==> config.mk <==
export PLATFORM = asap7
export DESIGN_NAME = fetch_queue_flat
export DESIGN_NICKNAME = d
export VERILOG_FILES = /design/src/rtl/fetch_queue_pkg.sv /design/src/rtl/fetch_queue_if.sv /design/src/rtl/fq_entry_ram.sv /design/src/rtl/fetch_queue.sv /design/src/flat_wrapper.sv
export SDC_FILE = /design/constraint.sdc
export NUM_CORES = 1
export LEC_CHECK = 0
export BUFFER_PORTS_ARGS = -buffer_cell BUFx2_ASAP7_75t_R
export CORE_MARGIN = 2.5
export CORE_UTILIZATION = 40
export CORNER = TC
export DETAILED_ROUTE_END_ITERATION = 8
export RECOVER_POWER = 25
export SLEW_MARGIN = 20
export SYNTH_ARGS = -nofsm -noshare
export SYNTH_HDL_FRONTEND = slang
export SYNTH_HIERARCHICAL = 1
export SYNTH_MINIMUM_KEEP_SIZE = 0
export SYNTH_SLANG_ARGS = --single-unit
==> constraint.sdc <==
# times in ps, capacitances in fF
create_clock -name clk_in -period 290 [get_ports clk_in]
set_input_delay 14.5 -clock clk_in [delete_from_list [all_inputs] [get_ports clk_in]]
set_output_delay 14.5 -clock clk_in [all_outputs]
set_load 2 [all_outputs]
==> src/rtl/fetch_queue_pkg.sv <==
// fetch_queue_pkg: shared width defaults and the all-zero bubble instruction for the fetch queue
package fetch_queue_pkg;
  localparam int PC_W_DEF = 32;
  localparam int INST_W_DEF = 32;
  localparam logic [INST_W_DEF-1:0] BUBBLE_INST = '0;
endpackage

==> src/rtl/fetch_queue_if.sv <==
// fetch_queue_if: IF/ID bundle; master drives rdy/flush/IF entry/ID stall, slave (queue) returns if_ready, head entry and count
interface fetch_queue_if
  import fetch_queue_pkg::*;
#(
  parameter int DEPTH = 4,
  parameter int PC_W = PC_W_DEF,
  parameter int INST_W = INST_W_DEF
);
  logic rdy_in;
  logic flush_in;
  logic if_valid_in;
  logic [PC_W-1:0] if_pc_in;
  logic [INST_W-1:0] if_inst_in;
  logic if_pred_in;
  logic if_ready_out;
  logic id_stall_in;
  logic id_valid_out;
  logic [PC_W-1:0] id_pc_out;
  logic [INST_W-1:0] id_inst_out;
  logic id_pred_out;
  logic [$clog2(DEPTH):0] count_out;
  modport master (
    output rdy_in, flush_in, if_valid_in, if_pc_in, if_inst_in, if_pred_in, id_stall_in,
    input if_ready_out, id_valid_out, id_pc_out, id_inst_out, id_pred_out, count_out
  );
  modport slave (
    input rdy_in, flush_in, if_valid_in, if_pc_in, if_inst_in, if_pred_in, id_stall_in,
    output if_ready_out, id_valid_out, id_pc_out, id_inst_out, id_pred_out, count_out
  );
endinterface

==> src/rtl/fq_entry_ram.sv <==
// fq_entry_ram: DEPTH x W entry storage; clk_i, one write port (we_i/waddr_i/wdata_i), one async read port (raddr_i/rdata_o)
module fq_entry_ram #(
  parameter int DEPTH = 4,
  parameter int W = 65
) (
  input  logic                     clk_i,
  input  logic                     we_i,
  input  logic [$clog2(DEPTH)-1:0] waddr_i,
  input  logic [W-1:0]             wdata_i,
  input  logic [$clog2(DEPTH)-1:0] raddr_i,
  output logic [W-1:0]             rdata_o
);
  logic [W-1:0] mem_q [DEPTH];
  always_ff @(posedge clk_i) if (we_i) mem_q[waddr_i] <= wdata_i;
  assign rdata_o = mem_q[raddr_i];
endmodule

==> src/rtl/fetch_queue.sv <==
// fetch_queue: IF->ID instruction FIFO; clk_in/rst_in plus bus (slave): rdy/flush, IF push side, ID head/stall side, count
module fetch_queue
  import fetch_queue_pkg::*;
#(
  parameter int DEPTH = 4,
  parameter int PC_W = PC_W_DEF,
  parameter int INST_W = INST_W_DEF
) (
  input logic          clk_in,
  input logic          rst_in,
  fetch_queue_if.slave bus
);
  localparam int AW = $clog2(DEPTH);
  localparam int CW = AW + 1;
  localparam int EW = PC_W + INST_W + 1;
  logic [AW-1:0] wr_ptr_q, wr_ptr_d, rd_ptr_q, rd_ptr_d;
  logic [CW-1:0] count_q, count_d;
  logic push, pop, valid;
  logic [EW-1:0] rd_data;
  assign valid = count_q != '0;
  assign bus.if_ready_out = count_q != CW'(DEPTH);
  assign push = bus.if_valid_in && bus.if_ready_out && !bus.flush_in && bus.rdy_in;
  assign pop = valid && !bus.id_stall_in && !bus.flush_in && bus.rdy_in;
  always_comb begin
    wr_ptr_d = bus.flush_in ? '0 : wr_ptr_q + AW'(push);
    rd_ptr_d = bus.flush_in ? '0 : rd_ptr_q + AW'(pop);
    count_d = bus.flush_in ? '0 : count_q + CW'(push) - CW'(pop);
  end
  always_ff @(posedge clk_in) begin
    if (rst_in) begin
      wr_ptr_q <= '0;
      rd_ptr_q <= '0;
      count_q <= '0;
    end else if (bus.rdy_in) begin
      wr_ptr_q <= wr_ptr_d;
      rd_ptr_q <= rd_ptr_d;
      count_q <= count_d;
    end
  end
  fq_entry_ram #(.DEPTH(DEPTH), .W(EW)) u_ram (
    .clk_i   (clk_in),
    .we_i    (push && !rst_in),
    .waddr_i (wr_ptr_q),
    .wdata_i ({bus.if_pred_in, bus.if_inst_in, bus.if_pc_in}),
    .raddr_i (rd_ptr_q),
    .rdata_o (rd_data)
  );
  assign bus.id_valid_out = valid;
  assign {bus.id_pred_out, bus.id_inst_out, bus.id_pc_out} = valid ? rd_data : {1'b0, INST_W'(BUBBLE_INST), PC_W'(0)};
  assign bus.count_out = count_q;
endmodule

==> src/flat_wrapper.sv <==
// flat-port wrapper written by rule: the top's interface ports become plain ports
module fetch_queue_flat import fetch_queue_pkg::*;
#(
  parameter int DEPTH = 4,
  parameter int PC_W = PC_W_DEF,
  parameter int INST_W = INST_W_DEF
)
  (clk_in, rst_in, bus_rdy_in, bus_flush_in, bus_if_valid_in, bus_if_pc_in, bus_if_inst_in, bus_if_pred_in, bus_id_stall_in, bus_if_ready_out, bus_id_valid_out, bus_id_pc_out, bus_id_inst_out, bus_id_pred_out, bus_count_out);
  fetch_queue_if #(.DEPTH(DEPTH), .PC_W(PC_W), .INST_W(INST_W)) bus_i ();
  input logic clk_in;
  input logic rst_in;
  input wire logic [$bits(bus_i.rdy_in)-1:0] bus_rdy_in;
  input wire logic [$bits(bus_i.flush_in)-1:0] bus_flush_in;
  input wire logic [$bits(bus_i.if_valid_in)-1:0] bus_if_valid_in;
  input wire logic [$bits(bus_i.if_pc_in)-1:0] bus_if_pc_in;
  input wire logic [$bits(bus_i.if_inst_in)-1:0] bus_if_inst_in;
  input wire logic [$bits(bus_i.if_pred_in)-1:0] bus_if_pred_in;
  input wire logic [$bits(bus_i.id_stall_in)-1:0] bus_id_stall_in;
  output wire logic [$bits(bus_i.if_ready_out)-1:0] bus_if_ready_out;
  output wire logic [$bits(bus_i.id_valid_out)-1:0] bus_id_valid_out;
  output wire logic [$bits(bus_i.id_pc_out)-1:0] bus_id_pc_out;
  output wire logic [$bits(bus_i.id_inst_out)-1:0] bus_id_inst_out;
  output wire logic [$bits(bus_i.id_pred_out)-1:0] bus_id_pred_out;
  output wire logic [$bits(bus_i.count_out)-1:0] bus_count_out;
  assign bus_i.rdy_in = bus_rdy_in;
  assign bus_i.flush_in = bus_flush_in;
  assign bus_i.if_valid_in = bus_if_valid_in;
  assign bus_i.if_pc_in = bus_if_pc_in;
  assign bus_i.if_inst_in = bus_if_inst_in;
  assign bus_i.if_pred_in = bus_if_pred_in;
  assign bus_i.id_stall_in = bus_id_stall_in;
  assign bus_if_ready_out = bus_i.if_ready_out;
  assign bus_id_valid_out = bus_i.id_valid_out;
  assign bus_id_pc_out = bus_i.id_pc_out;
  assign bus_id_inst_out = bus_i.id_inst_out;
  assign bus_id_pred_out = bus_i.id_pred_out;
  assign bus_count_out = bus_i.count_out;
  fetch_queue #(.DEPTH(DEPTH), .PC_W(PC_W), .INST_W(INST_W)) u_core (.clk_in(clk_in), .rst_in(rst_in), .bus(bus_i));
endmodule
* Word level (Yosys, flattened, before mapping)
Memories as Yosys holds them, arrays and structs flattened. A register that Yosys moved wholly into a read port is not among the register bits.
Index checks and enable logic that the tools add are counted.
** Cells by class
- Reduce and logical (&&, ||, !) cells :: 11
- Mux-type cells :: 8
- Equal/unequal tests :: 1
- $add $sub $neg :: 4
** Operators with widths (count)
- 65-bit 2-to-1 mux :: 1
- 2-bit 2-to-1 mux :: 4
- 1-bit logical AND :: 7
- 2-bit by 1-bit adder with 2-bit output :: 2
- 3-bit by 1-bit adder with 3-bit output :: 1
- 1-bit zero test :: 3
- 3-bit 2-to-1 mux :: 1
- 3-bit != test, second input constant :: 1
- 3-bit nonzero test :: 1
- 3-bit by 1-bit subtractor with 3-bit output :: 1
- 1-bit 2-to-1 mux :: 2
** Storage, ports and cells
- Input port bits :: 71
- Word-level logic and storage cells :: 28
- Memories kept :: 1
- RAM bits :: 260
- Output and inout bits :: 70
- Register bits :: 7
** Memory list
- u_core.u_ram.mem_q :: words 4, bits a word 65, rd ports 1, clocked after Yosys merged registers in 1, write ports 1, line fq_entry_ram.sv:13 : logic [W-1:0] mem_q [DEPTH];

* Logic depth before layout (Yosys ltp)
- Depth after elaboration :: 8
- Depth in mapped cells :: 10

* Modules after synthesis
Netlist, hierarchy kept.
** By module, submodules not included
- fq_entry_ram :: cells an instance 1444, instances 1, area each 178.022 um^2
- fetch_queue :: cells an instance 131, instances 1, area each 13.268 um^2

* Least setup slack after synthesis
OpenSTA, ideal clock, no wires.
- Path type :: register to register
- From :: reg u_core.count_q[0], in the netlist u_core/bus.count_out[0]
- To :: reg u_core.count_q[2], in the netlist u_core/bus.count_out[2]
- Cell stages (with the launch flop) :: 10
- Path slack :: -34.4 ps
- Arrival time :: 306.3 ps
- Setup time :: 18.1 ps
- Data required time :: 271.9 ps
- Cell sequence :: DFFHQNx1 -> AND3x2 -> OR4x1 -> AOI21x1 -> OAI21x1 -> FAx1 -> XOR2x2 -> OA21x2 -> NOR2x1 -> OA21x2
** Between the ends
- Cells in the longest elaborated chain, start to end :: 7
- Elaborated cells on any way between the ends :: 11
- Those cells by class :: 2 x add/sub; 1 x eq/ne; 1 x mux; 7 x reduce/logical
** Ends and longest elaborated chain
- from (decl) :: line fetch_queue.sv:17 : logic [CW-1:0] count_q, count_d;
- from (signal assigned) :: line fetch_queue.sv:37 : count_q <= count_d;
- 3-bit != test :: line fetch_queue.sv:21 : assign bus.if_ready_out = count_q != CW'(DEPTH);
- 1-bit logical AND (3 in a row) :: line fetch_queue.sv:22 : assign push = bus.if_valid_in && bus.if_ready_out && !bus.flush_in && bus.rdy_in;
- 3-bit by 1-bit adder with 3-bit output :: line fetch_queue.sv:27 : count_d = bus.flush_in ? '0 : count_q + CW'(push) - CW'(pop);
- 3-bit by 1-bit subtractor with 3-bit output (*) :: line fetch_queue.sv:27
- 3-bit 2-to-1 mux (*) :: line fetch_queue.sv:27
Every way passes the cells marked *; elsewhere a longest branch is shown, timed or not.
A chain may end at the register's enable or synchronous reset.

==> impl_results.md <==
- Status: complete, but fails checks
- Violated checks: negative setup slack
- HPWL after DPL: 2.92 mm
- Cells after Synth: 1,575
- Leakage Power: 299 nW
- Synth top area share: 40.7%
- # diodes: 0
- NetSw: 622 uW
- Post-Syn Area: 191 sq um
- Total number of vias: 15,870
- Final WS setup: -77.0 ps
- Core Util, Final: 52.8%
- Hold slack: 4.98 ps
- Critical-path maximum fanout: 10
- Worst vdd ir: 6.37 mV
- Part of the cycle the worst path needs: 127%
- Worst-case clock buffer depth: 3
- Final Wtd Congestion: 0.534
- Logic pwr share: 18.5%
- Design Area, Final: 249 sq um
- Ports: 141
- Drt initial violations: 409
- Delay-heaviest family, CP: buffers and inverters
- Cell taking the most area after synthesis: DFFHQNx1
- Synthesized Nets: 1,647
- Hold Crit Class: input pin to flop
- CTS H-tree depth: 1
- Drc violations: 0
- Clk root buf: BUFx8
- Pre-CTS WS: -25.3 ps
- Die height: 26.9 microns
- Core Footprint: 471 sq um
- Final ANT Viol Nets: 0
- Drt pass-1 iters: 4
- Largest family of logic cells by synthesized area: compound AO/OA/AOI/OAI gates
- Final net count: 2,037
- First-pass GRT wire length: 7.66 mm
- Simple-Gate Fraction of Synth Area: 23.1%
- Max_cap viols: 0
- Grt total ovfl: 0
- Reg-to-Reg Start: u_core/bus.count_out[0]
- Cts bufs inserted: 16
- Area after DPL: 201 sq um
- Worst endpoint data arrival time: 353 ps
- Number of port buffers: 140
- Commonest non-fill, non-tap cells in the layout: BUFx2, DFFHQNx1, INVx1, AO21x1, OA21x2
- Overall routing resource usage: 8.02%
- CP Capture Type: primary output
- Hold depth: 5
- Clock sink total: 267
- Crit-path max cell delay: 75 ps
- Minimum clock period after layout: 367 ps
- Buf/Inv on CP: 4
- Slew headroom: 44.2%
- Ratio of cells with drive above 1 in the final layout: 48.3%
- XOR/XNOR Fraction of Synth Area: 0.0838%
- Fin Clk Skew: 7.36 ps
- Fin. Hold Viols: 0
- Compound-Gate Fraction of Synth Area: 24.3%
- Sequential share of power: 49.5%
- Hold Path Sink: u_core/u_ram/mem_q[3][57]
- Worst-Margin Slew: 179 ps
- Clk network pwr share: 32.0%
- Syn_area_per_cell: 0.121 sq um
- Sw frac: 23.7%
- CTS tree: built
- Hold_sp: bus_if_inst_in[25]
- Synth cell types: 32
- Cell Rows: 80
- Seq/Total Area, Yosys: 40.7%
- CTS clk-pin slew, worst paths: 16 ps
- Final WL: 5.59 mm
- Most common cell after layout, fill and taps aside: BUFx2
- Crit path kind: flop to primary output
- Synth warnings: 34
- Starting Density: 40.6%
- Pwr Total: 2.62 mW
- Inst Count DP: 1,790
- CP max-delay cell: DFFHQNx2
- Latest clock arrival within the worst-skew pair: 85 ps
- Worst Path Required: 276 ps
- CP Launch Type: flop
- Die ar.: 722 sq um
- Setup violators final: 305
- Area grow syn2layout: 29.9%
- #FFs+latches synth: 267
- Fmax: 2720 MHz
- Fillers: 2,381
- Vias in the first global route: 13,806
- Internal power: 2.00 mW
- RSZ-0062 raised after global routing: true
- Reg2Reg Depth: 9
- Largest net degree at the start of global routing: 100
- Die width: 26.9 microns
- TNS Setup: -7573 ps
- WL/cell: 2.62 microns
- Crit-path cells: INVx6, BUFx12f, BUFx24, NAND2x1, OA211x2, AO21x1, AND2x2, BUFx3
- Post-synthesis adder-cell area fraction: 0.107%
- Max-slew violations: 0
- Reg-to-reg slack, setup: -27 ps
- Non-Filler Instances: 2,133
- Synth area leaders: DFFHQNx1, OA21x2, AO21x1, NAND2x1, INVx1
- RR Endpoint: u_core/u_ram/mem_q[2][64]
- Cell Pwr Density: 10,600 nW/um^2
- DR vias/cell: 7.44
==> cell usage after synthesis <==
library cell  number
AO21x1           199
AOI21x1            2
OR3x1             67
DFFHQNx1         267
OR4x2              1
OA21x2           197
INVx3              1
AOI211x1           1
NOR3x1             1
BUFx3             29
INVx2              5
BUFx6f            16
AO22x1             1
AND2x2            67
INVx1            205
NAND2x2            1
AND3x2             1
FAx1               1
NOR2x1            68
OR2x4              1
OAI21x1            2
NAND2x1          132
OA31x2             1
XOR2x2             1
AND4x1            66
OR4x1             66
BUFx2             94
AND3x1             7
AND3x4             1
OA211x2           68
AO32x1             1
BUFx12f            5
==> routing by layer <==
layer / vias to the layer above / GRT usage (%) / wire length, microns
M1: 6051 / - / -
M2: 8658 / 18.8 / 2250
M3: 1032 / 15.9 / 2590
M4: 125 / 2.30 / 538
M5: 2 / 1.92 / 194
M6: 2 / 0 / 2
M7: - / 0 / 9
==> worst register-to-register path, stage delays in order (launching register included) <==
cell	delay (ps)
DFFHQNx1	55
BUFx3	23
INVx3	7
OR3x1	43
AND3x4	40
NAND2x2	26
BUFx6f	32
BUFx4f	31
OR3x1	21
OA21x2	22
==> final cells by class <==
type | instances | area, sq um | share of cell area (%)
Multi-Input combinational cell | 957 | 95.3 | 38.3
Sequential cell | 267 | 77.9 | 31.3
Timing Repair Buffer | 511 | 54.7 | 22.0
Inverter | 211 | 9.54 | 3.84
Clock buffer | 26 | 6.39 | 2.57
Tap cell | 160 | 4.67 | 1.88
Timing Repair inverter | 1 | 0.146 | 0.0587
==> state kept, by name (all words and copies together) (netlist names) <==
signal                count
u_core/wr_ptr_q           2
u_core/bus.count_out      3
u_core/rd_ptr_q           2
u_core/u_ram/mem_q      260
==> power by group through the flow <==
stage / clock network (mW) / logic, mW / registers [mW]
6_report: 0.841 / 0.484 / 1.30
5_1_grt: 0.875 / 0.507 / 1.30
4_1_cts: 0.846 / 0.471 / 1.30
3_5_place_dp: 0 / 0.418 / 1.34
3_3_place_gp: 0 / 0.418 / 1.34
2_1_floorplan: 0 / 0.342 / 1.33
==> how the worst max path moves through the flow <==
stage	from	endpoint	slack (ps)	cells past startpoint
5_1_grt	u_core/rd_ptr_q[1]	bus_id_inst_out[23]	-87	9
3_5_place_dp	u_core/bus.count_out[0]	u_core/u_ram/mem_q[1][29]	-25	7
3_3_place_gp	u_core/bus.count_out[0]	u_core/u_ram/mem_q[1][31]	-23	7
4_1_cts	u_core/rd_ptr_q[1]	bus_id_pc_out[6]	-78	7
6_report	u_core/rd_ptr_q[1]	bus_id_inst_out[19]	-77	8
2_1_floorplan	u_core/bus.count_out[0]	u_core/bus.count_out[2]	-32	9
==> timing repair <==
action | 4_1_cts | 5_1_grt
pin swaps | 12 | 100
setup endpoints to repair | 327 | 327
hold endpoints to repair | 266 | 0
hold buffers | 204 | 0
setup buffers | 22 | 41
resized for setup | 113 | 225
cloned | 16 | 40
==> cells by family after synthesis <==
kind of cell,count (synthesis)
compound gates,472
xor+xnor,1
fa+ha+maj,1
buf+inv,355
flops,267
simple gates,479
(Power assumes the default switching activity.)
